**src/rtl/fmdll_pkg.sv**
```systemverilog
// fmdll_pkg -- shared definitions for the FMDLL delay-line select controller.
//   SEL_INJ / SEL_LOOP / SEL_LAST : delay-line input mux select codes
//   state_t                       : controller state encoding
//   sel_code()                    : state -> mux select mapping
package fmdll_pkg;

  localparam logic [1:0] SEL_INJ  = 2'b00;  // inject reference edge
  localparam logic [1:0] SEL_LOOP = 2'b10;  // recirculate
  localparam logic [1:0] SEL_LAST = 2'b01;  // hold for final edge

  typedef enum logic [1:0] {
    ST_IDLE,
    ST_INJECT,
    ST_LOOP,
    ST_LAST
  } state_t;

  function automatic logic [1:0] sel_code(input state_t st);
    logic [1:0] code;
    code = SEL_INJ;
    case (st)
      ST_IDLE:   code = SEL_INJ;
      ST_INJECT: code = SEL_INJ;
      ST_LOOP:   code = SEL_LOOP;
      ST_LAST:   code = SEL_LAST;
      default:   code = SEL_INJ;
    endcase
    return code;
  endfunction

endpackage

```
**src/rtl/fmdll_nm_cnt.sv**
```systemverilog
// fmdll_nm_cnt -- nested wrap-around edge/period counter with shadowed limits.
// Ports:
//   clk, rst_n      : clock, synchronous active-low reset
//   clr             : force both counters to 0
//   load            : start a frame: counters to 1/1, capture n_cfg/m_cfg
//   inc             : advance n_cnt, wrapping to 1 and bumping m_cnt at N
//   n_cfg, m_cfg    : requested edges per period / periods per frame (0 means 1)
//   n_cnt, m_cnt    : current 1-based edge / period index (0 when idle)
//   at_end          : n_cnt==N and m_cnt==M against the shadowed limits
// Priority: clr > load > inc > hold.
module fmdll_nm_cnt
  import fmdll_pkg::*;
#(
  parameter int unsigned N_W = 4,
  parameter int unsigned M_W = 2
) (
  input  logic           clk,
  input  logic           rst_n,
  input  logic           clr,
  input  logic           load,
  input  logic           inc,
  input  logic [N_W-1:0] n_cfg,
  input  logic [M_W-1:0] m_cfg,
  output logic [N_W-1:0] n_cnt,
  output logic [M_W-1:0] m_cnt,
  output logic           at_end
);

  logic [N_W-1:0] n_lim;
  logic [M_W-1:0] m_lim;

  // Limits are captured only on load so mid-frame config changes wait for
  // the next frame; a zero configuration is promoted to 1.
  always_ff @(posedge clk) begin
    if (!rst_n) begin
      n_lim <= N_W'(1);
      m_lim <= M_W'(1);
    end else if (load) begin
      n_lim <= (n_cfg == '0) ? N_W'(1) : n_cfg;
      m_lim <= (m_cfg == '0) ? M_W'(1) : m_cfg;
    end
  end

  always_ff @(posedge clk) begin
    if (!rst_n || clr) begin
      n_cnt <= '0;
      m_cnt <= '0;
    end else if (load) begin
      n_cnt <= N_W'(1);
      m_cnt <= M_W'(1);
    end else if (inc) begin
      if (n_cnt == n_lim) begin
        n_cnt <= N_W'(1);
        m_cnt <= m_cnt + M_W'(1);
      end else begin
        n_cnt <= n_cnt + N_W'(1);
      end
    end
  end

  assign at_end = (n_cnt == n_lim) && (m_cnt == m_lim);

endmodule

```
**src/rtl/fmdll_sel_ctrl.sv**
```systemverilog
// fmdll_sel_ctrl -- delay-line input select controller for a frequency
// multiplying DLL. Injects a reference edge, recirculates it N*M-1 times and
// then holds the line until the next reference edge.
// Ports:
//   clk         : multiplied output clock, rising edge
//   rst_n       : synchronous active-low reset
//   en          : controller enable (low forces IDLE)
//   ext_edge    : one-cycle reference edge pulse, already in clk domain
//   n_cfg       : edges per period (0 treated as 1)
//   m_cfg       : periods per frame (0 treated as 1)
//   sel         : registered mux select (00 inject, 10 loop, 01 last)
//   n_cnt       : 1-based edge index within the period
//   m_cnt       : 1-based period index within the frame
//   frame_done  : one-cycle pulse in the first LAST cycle
//   sync_err    : sticky early/late reference error
// Optional feature: define SEL_SYNC_DET_EN to add sync_err and its detector.
module fmdll_sel_ctrl
  import fmdll_pkg::*;
#(
  parameter int unsigned N_W = 4,
  parameter int unsigned M_W = 2
) (
  input  logic           clk,
  input  logic           rst_n,
  input  logic           en,
  input  logic           ext_edge,
  input  logic [N_W-1:0] n_cfg,
  input  logic [M_W-1:0] m_cfg,
  output logic [1:0]     sel,
  output logic [N_W-1:0] n_cnt,
  output logic [M_W-1:0] m_cnt,
  output logic           frame_done
`ifdef SEL_SYNC_DET_EN
  ,
  output logic           sync_err
`endif
);

  state_t state;
  state_t state_next;
  logic   at_end;
  logic   cnt_clr;
  logic   cnt_load;
  logic   cnt_inc;

  always_ff @(posedge clk) begin
    if (!rst_n) begin
      state <= ST_IDLE;
    end else begin
      state <= state_next;
    end
  end

  always_comb begin
    state_next = state;
    if (!en) begin
      state_next = ST_IDLE;
    end else begin
      case (state)
        ST_IDLE:   if (ext_edge) state_next = ST_INJECT;
        // A single-edge frame (N=1, M=1) skips LOOP entirely.
        ST_INJECT: state_next = at_end ? ST_LAST : ST_LOOP;
        // An early reference edge resynchronises the frame.
        ST_LOOP: begin
          if (ext_edge)    state_next = ST_INJECT;
          else if (at_end) state_next = ST_LAST;
        end
        ST_LAST:   if (ext_edge) state_next = ST_INJECT;
        default:   state_next = ST_IDLE;
      endcase
    end
  end

  // Counter controls follow the next state so counts line up with sel.
  assign cnt_clr  = (state_next == ST_IDLE);
  assign cnt_load = (state_next == ST_INJECT);
  assign cnt_inc  = (state_next == ST_LOOP);

  fmdll_nm_cnt #(
    .N_W (N_W),
    .M_W (M_W)
  ) u_nm_cnt (
    .clk    (clk),
    .rst_n  (rst_n),
    .clr    (cnt_clr),
    .load   (cnt_load),
    .inc    (cnt_inc),
    .n_cfg  (n_cfg),
    .m_cfg  (m_cfg),
    .n_cnt  (n_cnt),
    .m_cnt  (m_cnt),
    .at_end (at_end)
  );

  // sel is registered from the next state, so it always matches the state
  // register and changes one cycle after the triggering condition.
  always_ff @(posedge clk) begin
    if (!rst_n) begin
      sel        <= SEL_INJ;
      frame_done <= 1'b0;
    end else begin
      sel        <= sel_code(state_next);
      frame_done <= (state != ST_LAST) && (state_next == ST_LAST);
    end
  end

`ifdef SEL_SYNC_DET_EN
  // Number of LAST cycles already completed (0 in the first LAST cycle).
  logic [1:0] last_dwell;

  always_ff @(posedge clk) begin
    if (!rst_n || !en) begin
      sync_err   <= 1'b0;
      last_dwell <= '0;
    end else begin
      if (state == ST_LOOP && ext_edge) begin
        sync_err <= 1'b1;
      end
      // Staying in LAST for a third cycle means the reference is late.
      if (state == ST_LAST && state_next == ST_LAST && last_dwell != '0) begin
        sync_err <= 1'b1;
      end
      if (state == ST_LAST && state_next == ST_LAST) begin
        if (last_dwell != 2'd3) last_dwell <= last_dwell + 2'd1;
      end else begin
        last_dwell <= '0;
      end
    end
  end
`endif

endmodule

```
**config.mk**
```make
export PLATFORM = ihp-sg13g2
export DESIGN_NAME = fmdll_sel_ctrl
export DESIGN_NICKNAME = d
export VERILOG_FILES = /design/src/rtl/fmdll_pkg.sv /design/src/rtl/fmdll_nm_cnt.sv /design/src/rtl/fmdll_sel_ctrl.sv
export SDC_FILE = /design/constraint.sdc
export NUM_CORES = 1
export LEC_CHECK = 0
export BUFFER_PORTS_ARGS = -buffer_cell sg13g2_buf_1
export CORE_AREA = 18 18 81 84
export CTS_BUF_LIST = sg13g2_buf_4
export DETAILED_ROUTE_END_ITERATION = 10
export DIE_AREA = 0 0 99 102
export PLACE_DENSITY = 0.6
export RECOVER_POWER = 50
export SLEW_MARGIN = 30
export SYNTH_ARGS = -nofsm -noshare
export SYNTH_HDL_FRONTEND = slang
export SYNTH_SLANG_ARGS = --single-unit
```
**constraint.sdc**
```tcl
create_clock -name clk -period 1.3 [get_ports clk]
set_input_delay 0 -clock clk [delete_from_list [all_inputs] [get_ports clk]]
set_output_delay 0 -clock clk [all_outputs]
set_load 0.1 [all_outputs]
```
==> impl_results.md, run 1 <==
- Outcome: complete, no violations
- Crit Path Max Fanout: 8
- Hold path cells: 3
- Hold Crit Start: n_cfg[3]
- Row Count: 17
- Nets: 161
- Peak VDD IR: 0.00359 V
- Worst path cell trace: xnor2_1, and4_1, a22oi_1, buf_1, o21ai_1, a21oi_1
- R2r setup slk: 0.04 ns
- Fmax achieved: 796 MHz
- Clock power share: 0.249
- Pleak: 125 nW
- Initial Util: 0.412
- Cell Area, Synth: 0.00165 sq mm
- DRT Pass-1 Iters: 4
- I/O Buffers: 18
- Die ar.: 0.0101 sq mm
- Final Max Tran Viols: 0
- Worst path arrival time: 1.33 ns
- Placer Congestion: 0.509
- Worst-margin pin slew: 0.425 ns
- WP buf/inv: 1
- Share of power burned in registers: 0.653
- Sequential-to-total area share from yosys stat: 0.504
- Root Driver: buf_4
- Worst setup EP type: flip-flop
- CTS H-tree lvls: 2
- Antenna-violating nets left: 0
- Critical path's top delay family: compound AO/OA/AOI/OAI gates
- Hold EP: u_nm_cnt.n_lim[3]
- Critical Path Slowest Stage Cell: a22oi_1
- Power per Cell Area: 537 mW/mm^2
- R2R depth: 6
- Post-CTS sizing: 0
- Syn Area/Cell: 16.0 sq um
- Worst Skew: 0.00265 ns
- Die Span Y: 102 um
- Total GRT Usage: 0.0489
- Vias: 825
- FF-to-FF Start: u_nm_cnt.n_cnt[1]
- Psw: 0.210 mW
- CTS tree: done
- Syn Inst Count: 103
- DRC viols: 0
- Critical Path Max Stage Delay: 0.24 ns
- Flops & latches, synth: 17
- Vias in the first global route: 888
- Clock transition at the registers of the reported paths: 0.04 ns
- Mean routed wirelength per cell: 20.3 um
- Class of the worst hold path: in -> reg
- Final hold viol count: 0
- Core Area: 0.00401 sq mm
- Grt total ovfl: 0
- CTS Buffer Depth: 2
- Setup violations, final: 0
- Period utilization: 0.967
- Num CTS Buffers: 5
- Crit path kind: reg -> reg
- Commonest non-fill, non-tap cell in the layout: buf_1
- Layout area overhead: 25.9%
- Pin count of the biggest net entering global routing: 9
- First-pass GRT wire length: 5280 um
- Via/cell ratio: 5.43
- Share of cells above drive strength 1: 0.0658
- Die W: 99 um
- Final Power: 1.12 mW
- Fin crit period: 1.26 ns
- Combinational share of power: 0.098
- Setup crit start kind: flip-flop
- # clock sinks: 17
- Final wirelength: 3080 um
- Yosys warns: 1
- Required @ worst endpoint: 1.37 ns
- Switch share: 0.188
- Pint: 0.906 mW
- Max_cap viols: 0
- Initial DRC Count: 66
- Reg2Reg Capture Point: u_nm_cnt.m_lim[1]
- Final WS setup: 0.0430 ns
- Hold Slack: 0.00891 ns
- Yosys cell types: 22
- Commonest cells after routing, fill and taps aside: buf_1, tiehi, o21ai_1, dfrbpq_1, a21oi_1
- Worst-Skew Late Latency: 0.19 ns
- Antenna cells: 0
- Pre-CTS WS: 0.114 ns
- Rel. slew slack: 0.830
- Setup TNS Final: 0 ns
- Dpl hpwl: 2330 um
- Max-fanout violation count: 0
- Tap cells: 0
- Initial antenna violation count: 0
- # IOs: 19
[state kept, by name, summed over array words and instances (netlist names)]
register and flops:
u_nm_cnt.n_lim 4, state 2, frame_done 1, sel 2
u_nm_cnt.m_cnt 2, u_nm_cnt.m_lim 2, u_nm_cnt.n_cnt 4
[power by group through the flow]
| stage | Combinational, mW | Clock [mW] | Sequential [mW] |
|---|---|---|---|
| global route | 0.124 | 0.313 | 0.730 |
| detailed placement | 0.0999 | 0 | 0.738 |
| global placement | 0.0987 | 0 | 0.738 |
| floorplan | 0.0584 | 0 | 0.751 |
| finish | 0.110 | 0.277 | 0.729 |
| CTS | 0.106 | 0.288 | 0.730 |
[metal layers]
layer / up-vias / GRT usage / wire length, um
Metal5: - / 0 / 0
Metal4: 0 / 0.00329 / 104
Metal3: 14 / 0.0777 / 1310
Metal2: 348 / 0.119 / 1660
Metal1: 463 / - / -
[stage by stage]
step	area (sq um)	std cells	utilization
2_1_floorplan	1780	119	-
3_3_place_gp	1930	139	0.480
3_5_place_dp	1930	139	0.480
4_1_cts	2060	150	0.514
5_1_grt	2080	152	0.519
6_report	2080	152	0.519
[kinds of logic after synthesis]
family	Yosys count	synth area share
flip-flops	17	0.504
XOR/XNOR	7	0.0615
AND/OR/NAND/NOR	45	0.260
buffers and inverters	7	0.0252
other	1	0.00439
AO/OA/AOI/OAI	26	0.145
[repair_timing]
action,4_1_cts,5_1_grt
hold endpoints to repair,3,0
endpoints found under the setup margin,0,10
setup buffers,0,2
hold buffers,3,0
[tightest hold or removal path, stage by stage]
cell and delay [ns]:
buf_1 0.06, nand3_1 0.04, a21oi_1 0.06
[worst max path at each step]
stage | from | to | slack [ns] | depth (start not counted)
detailed placement | u_nm_cnt.n_cnt[1] | u_nm_cnt.m_lim[1] | 0.11 | 6
floorplan | u_nm_cnt.n_cnt[1] | u_nm_cnt.m_lim[0] | 0.06 | 6
finish | u_nm_cnt.n_cnt[1] | u_nm_cnt.m_lim[1] | 0.04 | 6
global placement | state[1] | u_nm_cnt.m_cnt[1] | 0.14 | 5
global route | u_nm_cnt.n_cnt[0] | u_nm_cnt.m_lim[1] | -0.04 | 6
CTS | u_nm_cnt.n_cnt[1] | u_nm_cnt.m_lim[1] | 0.1 | 6
[final cells by class]
cell class / instances / area (sq um)
Tie cell: 17 / 123
Multi-Input combinational cell: 78 / 771
Timing Repair Buffer: 27 / 230
Fill cell: 253 / 1930
Clock buffer: 5 / 72.6
Sequential cell: 17 / 840
Clock inverter: 3 / 16.3
Inverter: 5 / 27.2
[cell usage after synthesis, drive strengths merged]
cell | count | area share
a21oi | 10 | 0.055
a22oi | 2 | 0.013
and2 | 2 | 0.011
and4 | 2 | 0.018
buf | 2 | 0.0088
dfrbpq | 17 | 0.50
inv | 5 | 0.016
nand2 | 5 | 0.022
nand2b | 3 | 0.016
nand3 | 7 | 0.038
nand3b | 1 | 0.0077
nand4 | 4 | 0.026
nor2 | 6 | 0.026
nor2b | 1 | 0.0055
nor3 | 6 | 0.033
nor4 | 1 | 0.0066
o21ai | 14 | 0.077
or2 | 2 | 0.011
or3 | 5 | 0.038
tiehi | 1 | 0.0044
xnor2 | 5 | 0.044
xor2 | 2 | 0.018
Power figures use the tool's default switching activity.
==> run 2, diff against run 1 <==
Settings changed: PLACE_DENSITY 0.6 to 0.63.
Clock period 1.3 ns to 1.05 ns, I/O delays scaled along.
==> impl_results.md, run 2 (synthesis gave the netlist of run 1 again) <==
- Worst setup EP type: flip-flop
- Final Max Tran Viols: 0
- Rel. slew slack: 0.831
- CTS H-tree lvls: 2
- Tap cells: 0
- RSZ-0062 raised after global routing: true
- Worst path arrival time: 1.12 ns
- Setup crit start kind: flip-flop
- Total GRT Usage: 0.0491
- Initial DRC Count: 67
- Die W: 99 um
- # clock sinks: 17
- Antenna cells: 0
- Hold Slack: 0.000758 ns
- Largest registers: u_nm_cnt.n_cnt x4, u_nm_cnt.n_lim x4
- Placer Congestion: 0.489
- Power per Cell Area: 619 mW/mm^2
- Clock transition at the registers of the reported paths: 0.04 ns
- Initial antenna violation count: 0
- Outcome: finished with violations
- Core Area: 0.00401 sq mm
- Pin count of the biggest net entering global routing: 8
- Layout area overhead: 38.1%
- Max-fanout violation count: 0
- DP Area: 0.00208 sq mm
- Die Span Y: 102 um
- Required @ worst endpoint: 1.12 ns
- Failing checks: negative setup slack
- Antenna-violating nets left: 0
- Final wirelength: 3220 um
- Period utilization: 1.01
- Final design area excluding fillers: 0.00228 sq mm
- Crit path kind: reg -> reg
- Max_cap viols: 0
- Metal3 wire length: 1440 um
- Post-CTS Hold Fix Bufs: 0
- Num CTS Buffers: 5
- Vias: 916
- DR top layer: Metal4
- Die ar.: 0.0101 sq mm
- Via/cell ratio: 5.26
- FILL cells: 242
- DRT Pass-1 Iters: 4
- Peak VDD IR: 0.00457 V
- Worst-margin pin slew: 0.424 ns
- Final WS setup: -0.00722 ns
- # IOs: 19
- Final hold viol count: 0
- Mean routed wirelength per cell: 18.5 um
- CTS tree: done
- Metal2 Wirelength: 1670 um
- Setup violations, final: 2
- Fmax achieved: 946 MHz
- DRC viols: 0
- Nets: 183
- Worst Skew: 0.00473 ns
- Share of cells above drive strength 1: 0.167
- Pleak: 114 nW
- CTS Buffer Depth: 2
- I/O Buffers: 18
- Commonest cells after routing, fill and taps aside: buf_1, tiehi, o21ai_1, dfrbpq_2
- Initial Util: 0.412
- Vias in the first global route: 957
- Metal4 Routed Length: 111 um
- Class of the worst hold path: in -> reg
- Grt total ovfl: 0
- Dpl hpwl: 2510 um
- First-pass GRT wire length: 5340 um
- Fin crit period: 1.06 ns
- Worst-Skew Late Latency: 0.19 ns
- Crit Path Max Fanout: 5
- Row Count: 17
- Pre-CTS WS: -0.0485 ns
- Root Driver: buf_4
- Commonest non-fill, non-tap cell in the layout: buf_1
- Fin util: 0.569
## run 2: worst max-delay path, stage by stage (launching register included)
cell and delay, ns:
dfrbpq_2 0.19, xnor2_1 0.11, and4_1 0.21, a22oi_1 0.11
buf_2 0.13, o21ai_1 0.10, nand3b_1 0.09
## run 2: metrics by stage
step           instances  setup TNS (ns)  total power [mW]
6_report             174        -0.00917              1.41
5_1_grt              174          -0.688              1.48
4_1_cts              169         -0.0217              1.41
3_5_place_dp         158          -0.179              1.05
3_3_place_gp         158         -0.0767              1.05
2_1_floorplan        119           -1.65              1.00
## run 2: area by class of cell
cell class | instances | area [sq um] | area share
Sequential cell | 17 | 849 | 0.372
Inverter | 5 | 27.2 | 0.0119
Timing Repair Buffer | 49 | 385 | 0.169
Tie cell | 17 | 123 | 0.0541
Multi-Input combinational cell | 78 | 809 | 0.355
Clock buffer | 5 | 72.6 | 0.0318
Clock inverter | 3 | 16.3 | 0.00715
## run 2: path summary, 6_finish.rpt
check	from	to	slack [ns]	depth (start not counted)
min	rst_n	u_nm_cnt.m_lim[0]	0.0008	2
max	u_nm_cnt.n_lim[2]	u_nm_cnt.n_lim[0]	-0.007	6
max reg2reg	u_nm_cnt.n_lim[2]	u_nm_cnt.n_lim[0]	-0.007	6
min reg2reg	u_nm_cnt.m_lim[0]	u_nm_cnt.m_lim[0]	0.33	2
## run 2: timing repair
item                                    4_1_cts  5_1_grt
gates resized for setup                       5        8
pin swaps                                     7       14
setup buffers                                 3        6
endpoints found under the setup margin        8       13
## run 2: where the power goes
group,total (mW),internal (mW),switching (mW)
clock network,0.344,0.183,0.160
registers,0.904,0.896,0.00847
logic,0.164,0.0642,0.0997
## run 2: layer usage
layer / track usage / vias to the layer above
Metal4: 0 / 0
Metal1: - / 503
Metal2: 0.122 / 397
Metal3: 0.0788 / 16
Metal5: 0 / -
==> run 3, diff against run 2 <==
Settings changed: CAP_MARGIN from default to 10, CORE_AREA 18 18 81 84 to default, CORE_ASPECT_RATIO from default to 1.2, CORE_UTILIZATION from default to 30, DIE_AREA 0 0 99 102 to default, PLACE_DENSITY 0.63 to 0.46, SLEW_MARGIN 30 to 20.
==> impl_results.md, run 3 (synthesis gave the netlist of run 1 again) <==
- Failing checks: negative setup slack
- Die Span Y: 116 um
- Final WS setup: -0.0520 ns
- WP buf/inv: 2
- Row Count: 21
- Psw: 0.274 mW
- DR top layer: Metal5
- Final hold viol count: 0
- Setup TNS Final: -0.314 ns
- Combinational share of power: 0.125
- Commonest non-fill, non-tap cell in the layout: buf_1
- RSZ-0062 raised after global routing: true
- Critical Path Slowest Stage Cell: dfrbpq_2
- Nets: 186
- Period utilization: 1.05
- FILL cells: 362
- Initial Util: 0.310
- Pin count of the biggest net entering global routing: 9
- CTS Buffer Depth: 2
- Required @ worst endpoint: 1.11 ns
- Worst path arrival time: 1.16 ns
- DP Area: 0.00210 sq mm
- Crit path kind: reg -> reg
- Mean routed wirelength per cell: 20.4 um
- Outcome: finished with violations
- Worst Skew: 0.00536 ns
- Largest registers: u_nm_cnt.n_cnt x4, u_nm_cnt.n_lim x4
- Critical path's top delay family: simple AND/OR/NAND/NOR gates
- Metal4 Routed Length: 51 um
- Setup violations, final: 11
- CTS tree: done
- Root Driver: buf_4
- Share of power burned in registers: 0.634
- DRC viols: 0
- Worst path cell trace: xor2_1, buf_1, nor3_2, a22oi_1, buf_8, nor4_2, o21ai_1
- Peak VDD IR: 0.00380 V
- Clock power share: 0.241
- Antenna-violating nets left: 0
- Dpl hpwl: 2740 um
- Tap cells: 0
- Antenna cells: 0
- Final design area excluding fillers: 0.00234 sq mm
- Pleak: 191 nW
- Crit Path Max Fanout: 8
- Initial antenna violation count: 0
- Power per Cell Area: 610 mW/mm^2
- Final Power: 1.43 mW
- First-pass GRT wire length: 5820 um
- Max_cap viols: 0
- Metal3 wire length: 1460 um
- Final wirelength: 3610 um
- Class of the worst hold path: in -> reg
- Setup crit start kind: flip-flop
- Worst setup EP type: flip-flop
- Initial DRC Count: 55
- Switch share: 0.192
- Total GRT Usage: 0.0454
- Metal2 Wirelength: 2100 um
- Rel. slew slack: 0.830
- I/O Buffers: 18
- Num CTS Buffers: 5
- Hold Slack: 0.00474 ns
- Vias in the first global route: 965
- Via/cell ratio: 5.45
- Layout area overhead: 41.6%
- Die ar.: 0.0120 sq mm
- Vias: 964
- Worst-margin pin slew: 0.426 ns
- Fmax achieved: 907 MHz
- Post-CTS Hold Fix Bufs: 0
- Grt total ovfl: 0
- Worst-Skew Late Latency: 0.19 ns
- Pint: 1.15 mW
- Commonest cells after routing, fill and taps aside: buf_1, tiehi, o21ai_1, dfrbpq_2, a21oi_1
- Clock transition at the registers of the reported paths: 0.04 ns
- # clock sinks: 17
- Placer Congestion: 0.458
- # IOs: 19
- Final Max Tran Viols: 0
- Max-fanout violation count: 0
- Critical Path Max Stage Delay: 0.19 ns
- Pre-CTS WS: -0.0728 ns
- DRT Pass-1 Iters: 4
- Core Area: 0.00533 sq mm
- Share of cells above drive strength 1: 0.192
- Die W: 103 um
- CTS H-tree lvls: 2
- Fin crit period: 1.10 ns
-- run 3: power by group through the flow --
stage	Sequential [mW]	Clock, mW	Combinational (mW)
floorplan	0.930	0	0.0728
global placement	0.912	0	0.146
detailed placement	0.913	0	0.147
CTS	0.903	0.359	0.156
global route	0.906	0.387	0.197
finish	0.905	0.344	0.178
-- run 3: area by class of cell --
| type | instances | area [sq um] | area share |
|---|---|---|---|
| clock buffers | 5 | 72.6 | 0.0310 |
| inverters | 5 | 27.2 | 0.0116 |
| clock inverters | 3 | 16.3 | 0.00698 |
| flip-flops and latches | 17 | 851 | 0.364 |
| multi-input cells | 78 | 811 | 0.347 |
| repair buffers | 52 | 439 | 0.188 |
| tie cells | 17 | 123 | 0.0527 |
-- run 3: worst min-delay path: cells and delay by family --
family / cells / cell delay, ns
compound gates: 1 / 0.05
buf+inv: 1 / 0.06
simple gates: 1 / 0.04
-- run 3: routing by layer --
layer / global-route usage / vias to the layer above
Metal3: 0.0689 / 19
Metal4: 0 / 4
Metal2: 0.119 / 426
Metal1: - / 515
Metal5: 0 / -
-- run 3: stage by stage --
stage,std cells,util
2_1_floorplan,119,-
3_3_place_gp,159,0.394
3_5_place_dp,159,0.394
4_1_cts,171,0.421
5_1_grt,177,0.439
6_report,177,0.439
-- run 3: repair_timing --
action,CTS,global route
endpoints found under the setup margin,11,14
pin swaps,12,17
hold endpoints to repair,0,0
gates resized for setup,5,10
setup buffers,4,6
-- run 3: path summary, 6_finish.rpt --
kind	to	slack, ns	cells past startpoint	from
worst max-delay path	u_nm_cnt.m_lim[0]	-0.05	7	u_nm_cnt.m_cnt[1]
worst min-delay path	u_nm_cnt.n_lim[3]	0.005	3	n_cfg[3]
worst max register to register	u_nm_cnt.m_lim[0]	-0.05	7	u_nm_cnt.m_cnt[1]
worst min register to register	u_nm_cnt.m_lim[1]	0.34	2	u_nm_cnt.m_lim[1]
